<file path="src/rtl/mult_bist_pkg.sv">
// rtl/mult_bist_pkg.sv - shared types and MISR constants for the multiplier BIST controller
package mult_bist_pkg;

  typedef enum logic [1:0] {
    IDLE    = 2'd0,
    SETTLE  = 2'd1,
    CAPTURE = 2'd2,
    DONE    = 2'd3
  } state_e;

  // Feedback taps for x^16 + x^14 + x^13 + x^11 + 1
  localparam int MISR_TAP0 = 15;
  localparam int MISR_TAP1 = 13;
  localparam int MISR_TAP2 = 12;
  localparam int MISR_TAP3 = 10;

  localparam logic [15:0] MISR_SEED = 16'h0000;

endpackage

</file>
<file path="src/rtl/mult_bist_misr.sv">
// rtl/mult_bist_misr.sv - multiple-input signature register compacting captured results
module mult_bist_misr
  import mult_bist_pkg::*;
#(
  parameter int SIG_WIDTH = 16,
  parameter int DIN_WIDTH = 10
) (
  input  logic                 clk,
  input  logic                 rst,
  input  logic                 clear,
  input  logic                 en,
  input  logic [DIN_WIDTH-1:0] din,
  output logic [SIG_WIDTH-1:0] sig
);

  logic [SIG_WIDTH-1:0] sig_q;
  logic [SIG_WIDTH-1:0] sig_d;
  logic                 fb;

  // Next signature: clear reloads the seed, en shifts in feedback and folds in din
  always_comb begin
    fb    = sig_q[MISR_TAP0] ^ sig_q[MISR_TAP1] ^ sig_q[MISR_TAP2] ^ sig_q[MISR_TAP3];
    sig_d = sig_q;
    if (clear) begin
      sig_d = SIG_WIDTH'(MISR_SEED);
    end else if (en) begin
      sig_d = {sig_q[SIG_WIDTH-2:0], fb} ^ SIG_WIDTH'(din);
    end
  end

  // Signature register
  always_ff @(posedge clk) begin
    if (rst) begin
      sig_q <= '0;
    end else begin
      sig_q <= sig_d;
    end
  end

  assign sig = sig_q;

endmodule

</file>
<file path="src/rtl/mult_bist_ctrl.sv">
// rtl/mult_bist_ctrl.sv - BIST sequencer: walks operands, captures results, compacts a signature
module mult_bist_ctrl
  import mult_bist_pkg::*;
#(
  parameter int BIT_WIDTH     = 2,
  parameter int OUT_WIDTH     = BIT_WIDTH + 8,
  parameter int NUM_VECTORS   = 16,
  parameter int SETTLE_CYCLES = 1,
  parameter int SIG_WIDTH     = 16
) (
  input  logic                 clk,
  input  logic                 rst,
  input  logic                 start,
  output logic [BIT_WIDTH-1:0] dut_inp,
  input  logic [OUT_WIDTH-1:0] dut_out,
  output logic                 cap_valid,
  output logic [OUT_WIDTH-1:0] cap_data,
  input  logic                 cap_ready,
  output logic                 busy,
  output logic                 done,
  output logic [SIG_WIDTH-1:0] signature
);

  localparam int CNT_W = (NUM_VECTORS > 1) ? $clog2(NUM_VECTORS) : 1;
  localparam int SET_W = (SETTLE_CYCLES > 1) ? $clog2(SETTLE_CYCLES) : 1;

  state_e               state_q, state_d;
  logic [CNT_W-1:0]     vec_cnt_q, vec_cnt_d;
  logic [SET_W-1:0]     settle_cnt_q, settle_cnt_d;
  logic [BIT_WIDTH-1:0] dut_inp_q, dut_inp_d;
  logic                 cap_valid_q, cap_valid_d;
  logic [OUT_WIDTH-1:0] cap_data_q, cap_data_d;
  logic                 busy_q, busy_d;
  logic                 done_q, done_d;
  logic                 misr_clear;
  logic                 misr_en;

  // Sequencer next-state: start only honoured when not busy; capture waits on handshake
  always_comb begin
    state_d      = state_q;
    vec_cnt_d    = vec_cnt_q;
    settle_cnt_d = settle_cnt_q;
    dut_inp_d    = dut_inp_q;
    cap_valid_d  = cap_valid_q;
    cap_data_d   = cap_data_q;
    busy_d       = busy_q;
    done_d       = done_q;
    misr_clear   = 1'b0;
    misr_en      = 1'b0;
    case (state_q)
      IDLE, DONE: begin
        if (start) begin
          state_d      = SETTLE;
          vec_cnt_d    = '0;
          settle_cnt_d = '0;
          dut_inp_d    = '0;
          done_d       = 1'b0;
          busy_d       = 1'b1;
          misr_clear   = 1'b1;
        end
      end
      SETTLE: begin
        if (settle_cnt_q == SET_W'(SETTLE_CYCLES - 1)) begin
          state_d      = CAPTURE;
          settle_cnt_d = '0;
          cap_data_d   = dut_out;
          cap_valid_d  = 1'b1;
          misr_en      = 1'b1;
        end else begin
          settle_cnt_d = settle_cnt_q + 1'b1;
        end
      end
      CAPTURE: begin
        if (cap_valid_q && cap_ready) begin
          cap_valid_d = 1'b0;
          if (vec_cnt_q == CNT_W'(NUM_VECTORS - 1)) begin
            state_d = DONE;
            busy_d  = 1'b0;
            done_d  = 1'b1;
          end else begin
            state_d   = SETTLE;
            vec_cnt_d = vec_cnt_q + 1'b1;
            // dut_inp tracks vec_cnt modulo 2^BIT_WIDTH, so incrementing it wraps naturally
            dut_inp_d = dut_inp_q + 1'b1;
          end
        end
      end
      default: begin
        state_d = IDLE;
      end
    endcase
  end

  // Sequencer state and output registers; reset overrides everything
  always_ff @(posedge clk) begin
    if (rst) begin
      state_q      <= IDLE;
      vec_cnt_q    <= '0;
      settle_cnt_q <= '0;
      dut_inp_q    <= '0;
      cap_valid_q  <= 1'b0;
      cap_data_q   <= '0;
      busy_q       <= 1'b0;
      done_q       <= 1'b0;
    end else begin
      state_q      <= state_d;
      vec_cnt_q    <= vec_cnt_d;
      settle_cnt_q <= settle_cnt_d;
      dut_inp_q    <= dut_inp_d;
      cap_valid_q  <= cap_valid_d;
      cap_data_q   <= cap_data_d;
      busy_q       <= busy_d;
      done_q       <= done_d;
    end
  end

  mult_bist_misr #(
    .SIG_WIDTH(SIG_WIDTH),
    .DIN_WIDTH(OUT_WIDTH)
  ) u_misr (
    .clk  (clk),
    .rst  (rst),
    .clear(misr_clear),
    .en   (misr_en),
    .din  (dut_out),
    .sig  (signature)
  );

  assign dut_inp   = dut_inp_q;
  assign cap_valid = cap_valid_q;
  assign cap_data  = cap_data_q;
  assign busy      = busy_q;
  assign done      = done_q;

endmodule

</file>
<file path="config.mk">
export PLATFORM = ihp-sg13g2
export DESIGN_NAME = mult_bist_ctrl
export DESIGN_NICKNAME = d
export VERILOG_FILES = /design/src/rtl/mult_bist_pkg.sv /design/src/rtl/mult_bist_misr.sv /design/src/rtl/mult_bist_ctrl.sv
export SDC_FILE = /design/constraint.sdc
export NUM_CORES = 1
export LEC_CHECK = 0
export BUFFER_PORTS_ARGS = -buffer_cell sg13g2_buf_2
export CAP_MARGIN = 20
export CORE_UTILIZATION = 54
export CTS_CLUSTER_DIAMETER = 150
export CTS_CLUSTER_SIZE = 7
export DETAILED_ROUTE_END_ITERATION = 10
export MAX_ROUTING_LAYER = Metal4
export PLACE_DENSITY = 0.81
export SYNTH_ARGS = -nofsm -noshare
export SYNTH_HDL_FRONTEND = slang
export SYNTH_HIERARCHICAL = 1
export SYNTH_SLANG_ARGS = --single-unit
</file>
<file path="constraint.sdc">
create_clock -name clk -period 1.1 [get_ports clk]
set_input_delay 0.22 -clock clk [delete_from_list [all_inputs] [get_ports clk]]
set_output_delay 0.22 -clock clk [all_outputs]
set_load 0.005 [all_outputs]
</file>
## Word-level counts from Yosys, hierarchy flattened

Cells that the tools add are included.

- Register bits after elaboration: 38
- Logic and storage cells: 69

- Add/subtract/negate cells: 3
- Eq/ne operators: 9
- Mux-type cells: 30
- Bitwise operators: 5
- Reductions and logical operators: 13

Operators with widths:

| cell | number |
|---|---|
| bitwise XOR 16 x 10 -> 16 bit | 1 |
| 2-to-1 mux 2 bit | 7 |
| 2-to-1 mux 1 bit | 13 |
| 2-to-1 mux 4 bit | 3 |
| != test 2 bit (second input constant) | 5 |
| one-hot mux 1 bit (2 select lines) | 4 |
| one-hot mux 4 bit (2 select lines) | 1 |
| AND reduction 4 bit | 2 |
| one-hot mux 2 bit (3 select lines) | 1 |
| AND reduction 3 bit | 2 |
| nonzero test 2 bit | 3 |
| adder 4 x 1 -> 4 bit (second input constant) | 1 |
| equality test 2 bit (second input constant) | 2 |
| equality test 4 bit (second input constant) | 1 |
| one-hot mux 2 bit (2 select lines) | 1 |
| AND reduction 2 bit | 2 |
| OR reduction 2 bit | 2 |
| bitwise XOR 1 bit | 3 |
| adder 2 x 1 -> 2 bit (second input constant) | 1 |
| equality test 2 x 1 -> 1 bit (second input constant) | 1 |
| zero test 2 bit | 1 |
| adder 1 bit (second input constant) | 1 |
| logical AND 1 bit | 1 |
| inverter 1 bit | 1 |

## Longest topological paths before layout

Gate-level depths: netlist of run 1.

- Depth in word-level cells: 4
- Mapped depth: 9
- Depth with buffers taken out: 7

## Cells and area by module

Netlist of run 1, hierarchy kept.

By module, submodules not included:

| module | instances | cells each | area an instance (um^2) | sequential area each (um^2) |
|---|---|---|---|---|
| mult_bist_ctrl | 1 | 106 | 1,752.6 | 1,028.8 |
| mult_bist_misr | 1 | 88 | 1,471.5 | 783.8 |

## Worst setup path after synthesis of run 1

Ideal clock, no wire load.

- Kind: register -> register
- From: reg state_q[0]
- To: reg u_misr.sig_q[0], in the netlist u_misr/sig[0]
- Arrival: 0.928 ns
- Required time: 0.980 ns
- Setup slack: 0.052 ns
- Cell stages (with the launch flop): 10
- Buffers on the path: 2
- Period minus slack after synthesis: 1.048 ns
- Cell sequence: dfrbpq_1 > nand2b_1 > nand3_1 > buf_2 > inv_1 > or2_1 > buf_4 > nor3_2 > nand2_1 > nand3b_1

- Longest elaborated chain between the ends: 4
- Elaborated cells between the ends (all ways): 7
- Classes of those cells: eq/ne (2); mux (2); reduce/logical (3)

RTL lines:

| what | RTL line | text |
|---|---|---|
| from (decl) | mult_bist_ctrl.sv:27 | `state_e state_q, state_d;` |
| from (signal assigned) | mult_bist_ctrl.sv:106 | `state_q <= state_d;` |
| equality test 2 bit / zero test 2 bit (equally long branches) | mult_bist_ctrl.sv:50 | `case (state_q)` |
| OR reduction 2 bit (*) | mult_bist_ctrl.sv:50 |  |
| 2-to-1 mux 1 bit (*) | mult_bist_ctrl.sv:50 |  |
| via misr_clear | mult_bist_ctrl.sv:35 | `logic misr_clear;` |
| OR reduction 2 bit (no source line) (*) | -- |  |
| to (signal assigned) | mult_bist_misr.sv:36 | `sig_q <= sig_d;` |
| to (decl) | mult_bist_misr.sv:16 | `logic [SIG_WIDTH-1:0] sig_q;` |

Mark *: on every way through the listed nets, which the timed path passes. The rest lies on a longest branch.
A chain may end at the register's enable or synchronous reset.

## Worst setup path in the final report of run 1

- From: reg state_q[1]
- To: reg vec_cnt_q[2]

- Longest elaborated chain between the ends: 4
- Elaborated cells between the ends (all ways): 10
- Classes of those cells: eq/ne (5); mux (1); reduce/logical (4)

RTL lines:

| what | RTL line | text |
|---|---|---|
| equality test 2 bit / zero test 2 bit (equally long branches) | mult_bist_ctrl.sv:50 |  |
| OR reduction 2 bit | mult_bist_ctrl.sv:50 |  |
| != test 2 bit (no source line) / nonzero test 2 bit (equally long branches) | -- |  |
| AND reduction 4 bit (no source line) | -- |  |
| to (signal assigned) | mult_bist_ctrl.sv:107 | `vec_cnt_q <= vec_cnt_d;` |
| to (decl) | mult_bist_ctrl.sv:28 | `logic [CNT_W-1:0] vec_cnt_q, vec_cnt_d;` |

Several ways; a longest one is shown, not always the timed one.

==> summary.md, run 1 <==
| Metric | Value |
|---|---|
| Area contributors post-synth | dfrbpq_1, nand2_1, a21oi_1, xnor2_1, o21ai_1 |
| Placed inst area | 3890 um2 |
| Clk Latency, worst-skew pair | 0.21 ns |
| Count of different cell masters after synthesis | 27 |
| Layout Skew | 0.00308 ns |
| DRC viols | 0 |
| Synth Register Bits | 37 |
| GR Overflow Total | 0 |
| DP Wirelength | 4.44 mm |
| Final GP Congestion | 0.601 |
| CTS tree | done |
| Antenna viol nets, final | 0 |
| RSZ-0062 raised after global routing | false |
| Period utilisation layout | 91.0% |
| Cells after DPL | 279 |
| Die span in x | 112 um |
| Vias in the first global route | 1546 |
| Register area | 1810 um2 |
| Critical Path RT | 1.20 ns |
| Reg2Reg Depth | 4 |
| Hold endpoint | cap_valid |
| N_diodes | 0 |
| DIE AREA | 12600 um2 |
| Post-DR vias/cell | 5.14 |
| Mapped Area | 3220 um2 |
| Initial DRC count | 66 |
| Critical path endpoint category | flop |
| Multi-input gate area | 1260 um2 |
| Post-CTS setup buffer count | 0 |
| Fill count | 298 |
| Via count | 1497 |
| Status | complete, no violations |
| CTS Sinks | 37 |
| Non-filler cells, final | 291 |
| Crit path arrival time | 1.10 ns |
| Clk buf depth | 2 |
| Area growth from synthesis to layout | 25.5% |
| Slew headroom | 90.6% |
| Startpoint class of the critical path | flop |
| Yosys top cell area share | 56.2% |
| Hold buffers post-CTS | 0 |
| Well tap count | 0 |
| Final instance area | 4050 um2 |
| Row count | 20 |
| FMAX | 0.999 GHz |
| Reg2reg end | vec_cnt_q[2] |
| Final setup fails | 0 |
| Final WL | 5.50 mm |
| Share of cells above drive strength 1 | 21.3% |
| Final setup TNS | 0 ns |
| Pins over their fanout limit | 0 |
| Final worst path period need | 1.00 ns |
| Worst-Margin Slew | 0.236 ns |
| Initial antenna violation count | 0 |
| Clk slew on worst S/H paths | 0.04 ns |
| Largest net degree at the start of global routing | 9 |
| Starting Density | 55.5% |
| PwrDens | 681 nW/um2 |
| Final Hold Viols | 0 |
| Max cap viols | 0 |
| Synth Instances | 194 |
| VDD IR max | 0.00989 V |
| Register area share after synthesis | 56.2% |
| Drt first pass iters | 4 |
| Power Total | 2.76 mW |
| Hold/Removal Path Class | primary input to flop |
| Die Height | 112 um |
| Leak pwr | 124 nW |
| Hold Path Cell Cnt | 2 |
| Synth warn | 4 |
| Hold Startpoint | cap_ready |
| Mapped Avg Cell Area | 16.6 um2 |
| IO Count | 45 |
| Core Area | 5810 um2 |
| Global-route wire length before repair | 8.96 mm |
| Final Net Count | 304 |
| Port-buffer cells | 44 |
| Kind of critical path | flop to flop |
| Cts bufs inserted | 9 |
| Total track usage | 8.95% |
| Root Buffer | buf_4 |
| Final Slew Violations | 0 |
| Wirelength per Cell | 18.9 um |
| Max Fanout on Critical Path | 6 |
| Reg2reg setup slack | 0.1 ns |
| # H-tree levels | 3 |
| Area leader, netlist | dfrbpq_1 |
| Reg-to-reg startpoint | state_q[1] |
-- critical path, stage by stage, from the launching register on --
cell      delay (ns)
dfrbpq_1        0.23
nor2b_2         0.18
nand3_1         0.24
a22oi_1         0.15
a21oi_1         0.08
-- layer usage --
layer   up-vias  global-route usage [%]  routed length [um]  share of wire, %
Metal5        -                       -                   0                 0
Metal4        0                       0                  66               1.2
Metal3       24                    9.51                2350                43
Metal2      648                    17.1                3090                56
Metal1      825                       -                   -                 -
-- cell families after synthesis --
| family | after synthesis | share of synthesized area, % |
|---|---|---|
| compound gates | 40 | 11.5 |
| buf+inv | 16 | 4.39 |
| other cells | 2 | 0.450 |
| xor+xnor | 12 | 5.40 |
| flops | 37 | 56.2 |
| simple gates | 87 | 22.0 |
-- layout by cell type, fill, tap and decap left out --
cell and count:
xor2_1 1, nand4_1 2, inv_1 8, and3_1 2, a21oi_1 23, nor2b_2 1
nor4_1 1, nand3_1 6, nand2_1 45, a22oi_1 2, nor2_1 14, o21ai_1 14
nor2b_1 2, nand2b_1 2, a221oi_1 1, tiehi 37, buf_4 9, and2_1 2
dfrbpq_1 37, buf_1 11, buf_2 49, nand2b_2 1, xnor2_1 11, inv_2 1
nor3_1 5, nand3b_1 1, nor3_2 1, or2_1 2
-- sequential cells by signal (all words and copies together), names as in the netlist --
signal      cells
u_misr/sig     16
cap_data       10
vec_cnt_q       4
dut_inp         2
state_q         2
busy            1
cap_valid       1
done            1
-- repair_timing --
item | 4_1_cts | 5_1_grt
endpoints found under the hold margin | 0 | 0
endpoints found under the setup margin | 0 | 18
gates resized for setup | 0 | 3
-- power by group --
group	internal (mW)	total (mW)	switching (mW)
Clock	0.308	0.614	0.306
Sequential	1.89	1.91	0.0254
Combinational	0.101	0.234	0.133
-- synth_stat cells --
master	count
nand2b_1	3
a22oi_1	2
nor4_1	1
and3_1	2
nor2_1	14
nand3_1	6
nor3_1	5
nor3_2	1
and2_1	2
or2_1	2
xor2_1	1
nor2b_1	2
nand4_1	2
inv_2	1
a221oi_1	1
tiehi	2
xnor2_1	11
dfrbpq_1	37
buf_2	3
nor2b_2	1
inv_1	5
o21ai_1	14
buf_4	4
nand3b_1	1
nand2_1	45
buf_1	3
a21oi_1	23
-- stage by stage --
| step | util, % | hold slack, ns | worst slack [ns] |
|---|---|---|---|
| 2_1_floorplan | - | 0.265 | 0.0518 |
| 3_3_place_gp | 67.0 | 0.280 | 0.0939 |
| 3_5_place_dp | 67.0 | 0.282 | 0.0366 |
| 4_1_cts | 69.6 | 0.165 | 0.0180 |
| 5_1_grt | 69.7 | 0.164 | 0.00223 |
| 6_report | 69.7 | 0.175 | 0.0989 |
-- final cells by class --
class                   instances  area share [%]
clock buffers                   9            3.23
clock inverters                 3           0.403
inverters                       6           0.852
multi-input cells             139            31.2
flip-flops and latches         37            44.8
tie cells                      37            6.63
repair buffers                 60            13.0
-- how the worst max path moves through the flow --
stage | startpoint | endpoint | slack, ns | cells past startpoint
2_1_floorplan | state_q[0] | u_misr/sig[0] | 0.05 | 9
3_3_place_gp | state_q[1] | u_misr/sig[3] | 0.09 | 6
3_5_place_dp | state_q[1] | u_misr/sig[6] | 0.04 | 6
4_1_cts | state_q[1] | u_misr/sig[6] | 0.02 | 6
5_1_grt | state_q[1] | vec_cnt_q[2] | 0.002 | 4
6_report | state_q[1] | vec_cnt_q[2] | 0.1 | 4
Note: power is estimated with default switching activity, not from simulation.
==> run 2, diff against run 1 <==
RECOVER_POWER = 100   (was unset)
==> summary.md, run 2 (synthesis gave the netlist of run 1 again) <==
| Metric | Value |
|---|---|
| Die Height | 112 um (unchanged) |
| RSZ-0062 raised after global routing | false |
| Non-filler cells, final | 291 (unchanged) |
| Final Slew Violations | 0 (unchanged) |
| Multi-input gate area | 1260 um2 (unchanged) |
| Kind of critical path | flop to flop |
| CTS Sinks | 37 (unchanged) |
| Total track usage | 8.95% (unchanged) |
| Via count | 1505 (+0.53%) |
| GR Overflow Total | 0 (unchanged) |
| N_diodes | 0 (unchanged) |
| Pins over their fanout limit | 0 (unchanged) |
| Port-buffer cells | 44 (unchanged) |
| Global-route wire length before repair | 8.96 mm (unchanged) |
| Clk buf depth | 2 (unchanged) |
| Startpoint class of the critical path | flop |
| Die span in x | 112 um (unchanged) |
| Largest net degree at the start of global routing | 9 (unchanged) |
| Post-CTS setup buffer count | 0 (unchanged) |
| Post-DR vias/cell | 5.17 (+0.53%) |
| Slew headroom | 90.6% (about the same) |
| Final instance area | 3990 um2 (-1.4%) |
| Well tap count | 0 (unchanged) |
| Leak pwr | 123 nW (-1.3%) |
| Clk Latency, worst-skew pair | 0.21 ns (about the same) |
| Register area | 1810 um2 (unchanged) |
| Hold buffers post-CTS | 0 (unchanged) |
| Clk slew on worst S/H paths | 0.04 ns (about the same) |
| Final setup TNS | 0 ns (unchanged) |
| Cells after DPL | 279 (unchanged) |
| DIE AREA | 12600 um2 (unchanged) |
| Fill count | 319 (+7.0%) |
| Share of cells above drive strength 1 | 10.3% (-11 points) |
| Final WL | 5.49 mm (-0.22%) |
| Row count | 20 (unchanged) |
| Status | complete, no violations |
| Cts bufs inserted | 9 (unchanged) |
| Most common cell after layout, fill and taps aside | nand2_1 |
| Layout Skew | 0.00270 ns (-0.000388 ns) |
| IO Count | 45 (unchanged) |
| Final Hold Viols | 0 (unchanged) |
| Critical path endpoint category | flop |
| PwrDens | 688 nW/um2 (+1.0%) |
| Final setup fails | 0 (unchanged) |
| # resized after CTS | 0 (unchanged) |
| Core Area | 5810 um2 (unchanged) |
| Area growth from synthesis to layout | 23.7% |
| VDD IR max | 0.0106 V (+7.1%) |
| Initial DRC count | 58 (-12%) |
| DRC viols | 0 (unchanged) |
| Final worst path period need | 1.00 ns (-0.0000359 ns) |
| Final Net Count | 304 (unchanged) |
| Initial antenna violation count | 0 (unchanged) |
| Final GP Congestion | 0.601 (unchanged) |
| Antenna viol nets, final | 0 (unchanged) |
| Placed inst area | 3890 um2 (unchanged) |
| Worst setup margin | 0.0990 ns (+0.0000359 ns) |
| CTS tree | done |
| Starting Density | 55.5% (unchanged) |
| Crit path arrival time | 1.10 ns (about the same) |
| Drt first pass iters | 4 (unchanged) |
| Post-Place Worst Slack | 0.0366 ns (unchanged) |
| Commonest cells after routing, fill and taps aside | nand2_1, buf_1, dfrbpq_1, tiehi, a21oi_1 |
| Wirelength per Cell | 18.9 um (-0.22%) |
| Max cap viols | 0 (unchanged) |
| FMAX | 0.999 GHz (about the same) |
| Period utilisation layout | 91.0% (about the same) |
| Post-layout util | 68.7% (-1.0 points) |
| Number of flip-flops in the largest register | 16 (unchanged) |
| Hold/Removal Path Class | primary input to flop |
| Max Fanout on Critical Path | 6 (unchanged) |
| Worst-Margin Slew | 0.236 ns (+0.0000730 ns) |
| Vias in the first global route | 1546 (unchanged) |
| Critical Path RT | 1.20 ns (about the same) |
| DP Wirelength | 4.44 mm (unchanged) |
| # H-tree levels | 3 (unchanged) |
| Root Buffer | buf_4 |
[run 2: changes by cell type in the layout (fill, tap and decap cells not counted)]
cell / change
buf_1: +32
buf_2: -32
[run 2: critical path, cell delays in order (launching register included)]
cell and delay, ns:
dfrbpq_1 0.23, nor2b_2 0.18, nand3_1 0.24, a22oi_1 0.15, a21oi_1 0.08
[run 2: report_power, final]
| part | internal, mW | switching (mW) |
|---|---|---|
| Combinational | 0.0912 | 0.133 |
| Sequential | 1.89 | 0.0249 |
| Clock | 0.308 | 0.305 |
[run 2: final timing paths]
path | start | endpoint | slack (ns) | cells past startpoint
setup / recovery | state_q[1] | vec_cnt_q[2] | 0.1 | 4
hold / removal | cap_ready | cap_valid | 0.18 | 2
setup reg to reg | state_q[1] | vec_cnt_q[2] | 0.1 | 4
hold reg to reg | vec_cnt_q[3] | vec_cnt_q[3] | 0.29 | 2
[run 2: routing by layer]
metal	vias up	GRT usage, %	wire [um]	share of wire [%]
Metal5	-	-	0	0
Metal4	0	0	76	1.4
Metal3	28	9.51	2350	43
Metal2	652	17.1	3060	56
Metal1	825	-	-	-
[run 2: area by class of cell]
type / instances / share of cell area, %
sequential: 37 / 45.4
multi-input combinational: 139 / 31.6
inverter: 6 / 0.864
timing repair buffer: 60 / 11.7
clock inverter: 3 / 0.409
clock buffer: 9 / 3.27
tie: 37 / 6.73
[run 2: metrics by stage]
| step | power [mW] | hold WS [ns] |
|---|---|---|
| 6_report | 2.75 | 0.176 |
| 5_1_grt | 2.84 | 0.164 |
| 2_1_floorplan | 2.07 | 0.265 |
| 4_1_cts | 2.77 | 0.165 |
| 3_5_place_dp | 2.16 | 0.282 |
| 3_3_place_gp | 2.16 | 0.280 |
==> run 3, diff against run 2 <==
CORE_ASPECT_RATIO = 0.5   (was unset)
CORE_UTILIZATION = 26   (was 54)
CTS_BUF_LIST = sg13g2_buf_16   (was unset)
PLACE_DENSITY = unset   (was 0.81)
==> summary.md, run 3 (synthesis gave the netlist of run 1 again) <==
| Metric | Value |
|---|---|
| PwrDens | 881 nW/um2 (+28%) |
| Max Fanout on Critical Path | 8 (+2) |
| Startpoint class of the critical path | flop |
| Critical path endpoint category | flop |
| Row count | 20 (unchanged) |
| Global-route wire length before repair | 9.44 mm (+5.3%) |
| Status | complete, no violations |
| Final WL | 5.87 mm (+6.9%) |
| Post-DR vias/cell | 5.11 (-1.3%) |
| Period utilisation layout | 90.3% (-0.75 points) |
| Post-layout util | 36.2% (-32 points) |
| N_diodes | 0 (unchanged) |
| Critical Path RT | 1.14 ns (-0.06 ns) |
| Final setup fails | 0 (unchanged) |
| CTS tree | done |
| Kind of critical path | flop to flop |
| Largest net degree at the start of global routing | 9 (unchanged) |
| DP Wirelength | 4.79 mm (+7.7%) |
| Die Height | 114 um (+1.3%) |
| Die span in x | 192 um (+71%) |
| Final Hold Viols | 0 (unchanged) |
| Share of cells above drive strength 1 | 10.7% (+0.34 points) |
| Worst-Margin Slew | 0.226 ns (-0.0105 ns) |
| Final setup TNS | 0 ns (unchanged) |
| CP max-delay cell | dfrbpq_1 |
| Worst path cell trace | nand2b_2, inv_1, buf_8, buf_1, nand2_1, o21ai_1, nor2_1 |
| Slew headroom | 91.0% (+0.42 points) |
| Final worst path period need | 0.993 ns (-0.00827 ns) |
| Number of flip-flops in the largest register | 16 (unchanged) |
| Layout Skew | 0.00104 ns (-0.00166 ns) |
| Final Slew Violations | 0 (unchanged) |
| Core Area | 11900 um2 (+100%) |
| FMAX | 1.01 GHz (+0.83%) |
| Fill count | 778 (+140%) |
| Crit path arrival time | 1.03 ns (-0.07 ns) |
| Drt first pass iters | 4 (unchanged) |
| IO Count | 45 (unchanged) |
| Clk slew on worst S/H paths | 0.02 ns (-0.02 ns) |
| Multi-input gate area | 1260 um2 (+0.29%) |
| WHS | 0.227 ns (+0.0512 ns) |
| Reg2reg setup slack | 0.11 ns (about the same) |
| Most common cell after layout, fill and taps aside | nand2_1 |
| Post-CTS setup buffer count | 0 (unchanged) |
| Cts bufs inserted | 9 (unchanged) |
| Total track usage | 5.32% (-3.6 points) |
| Area growth from synthesis to layout | 33.4% |
| Vias in the first global route | 1562 (+1.0%) |
| Max cap viols | 0 (unchanged) |
| Post-Place Worst Slack | 0.0736 ns (+0.0370 ns) |
| Antenna viol nets, final | 0 (unchanged) |
| Port-buffer cells | 44 (unchanged) |
| Worst setup margin | 0.107 ns (+0.00827 ns) |
| DIE AREA | 21900 um2 (+74%) |
| Wirelength per Cell | 20.2 um (+6.9%) |
| Root Buffer | buf_16 |
| # resized after CTS | 0 (unchanged) |
| Initial antenna violation count | 0 (unchanged) |
| Well tap count | 0 (unchanged) |
| Via count | 1486 (-1.3%) |
| Final GP Congestion | 0.549 (-8.6%) |
| Clk buf depth | 2 (unchanged) |
| Largest stage delay, worst path | 0.21 ns (-0.03 ns) |
| Hold buffers post-CTS | 0 (unchanged) |
| Leak pwr | 491 nW (+300%) |
| CTS Sinks | 37 (unchanged) |
| GR Overflow Total | 0 (unchanged) |
| VDD IR max | 0.0121 V (+14%) |
| Clk Latency, worst-skew pair | 0.16 ns (-0.05 ns) |
| Pins over their fanout limit | 0 (unchanged) |
| Hold/Removal Path Class | primary input to flop |
| Register area | 1810 um2 (about the same) |
| DRC viols | 0 (unchanged) |
| Commonest cells after routing, fill and taps aside | nand2_1, buf_1, tiehi |
| Initial DRC count | 37 (-36%) |
| # H-tree levels | 3 (unchanged) |
| Final Net Count | 304 (unchanged) |
| Starting Density | 27.2% (-28 points) |
| RSZ-0062 raised after global routing | false |
==> run 3: changes by cell type in the layout (fill, tap and decap cells not counted) <==
| cell | change |
|---|---|
| dfrbpq_1 | -1 |
| nor2_2 | +1 |
| buf_4 | -9 |
| buf_8 | +2 |
| buf_16 | +9 |
| buf_1 | +1 |
| buf_2 | -3 |
| dfrbpq_2 | +1 |
| nor2_1 | -1 |
==> run 3: power breakdown <==
| group | internal (mW) | total (mW) | switching [mW] |
|---|---|---|---|
| Sequential | 1.90 | 1.92 | 0.0260 |
| Clock | 1.19 | 1.63 | 0.438 |
| Combinational | 0.0995 | 0.236 | 0.137 |
==> run 3: per-layer routing <==
layer   wire [um]  track usage (%)
Metal2       3590             10.3
Metal3       2200             5.58
Metal5          0                -
Metal4         79                0
==> run 3: per-stage QoR <==
step | std cells | power (mW) | area (um2)
floorplan | 229 | 2.07 | 3480
global placement | 279 | 2.18 | 3930
detailed placement | 279 | 2.18 | 3930
CTS | 291 | 3.84 | 4360
global route | 291 | 3.92 | 4300
finish | 291 | 3.79 | 4300
==> run 3: layout make-up <==
| type | count | share of cell area [%] |
|---|---|---|
| timing repair buffer | 60 | 11.5 |
| sequential | 37 | 42.2 |
| inverter | 6 | 0.802 |
| clock buffer | 9 | 9.49 |
| multi-input combinational | 139 | 29.4 |
| clock inverter | 3 | 0.380 |
| tie | 37 | 6.24 |
==> run 3: path summary, 6_finish.rpt <==
check	start	to	depth (start not counted)
max	state_q[1]	u_misr/sig[8]	7
min	cap_ready	cap_valid	2
max reg2reg	state_q[1]	u_misr/sig[8]	7
min reg2reg	vec_cnt_q[3]	vec_cnt_q[3]	2
==> run 3: critical path, delay by kind of cell (launching register included) <==
kind / cells / cell delay [ns]
flops: 1 / 0.21
buf+inv: 3 / 0.36
compound gates: 1 / 0.05
simple gates: 3 / 0.26
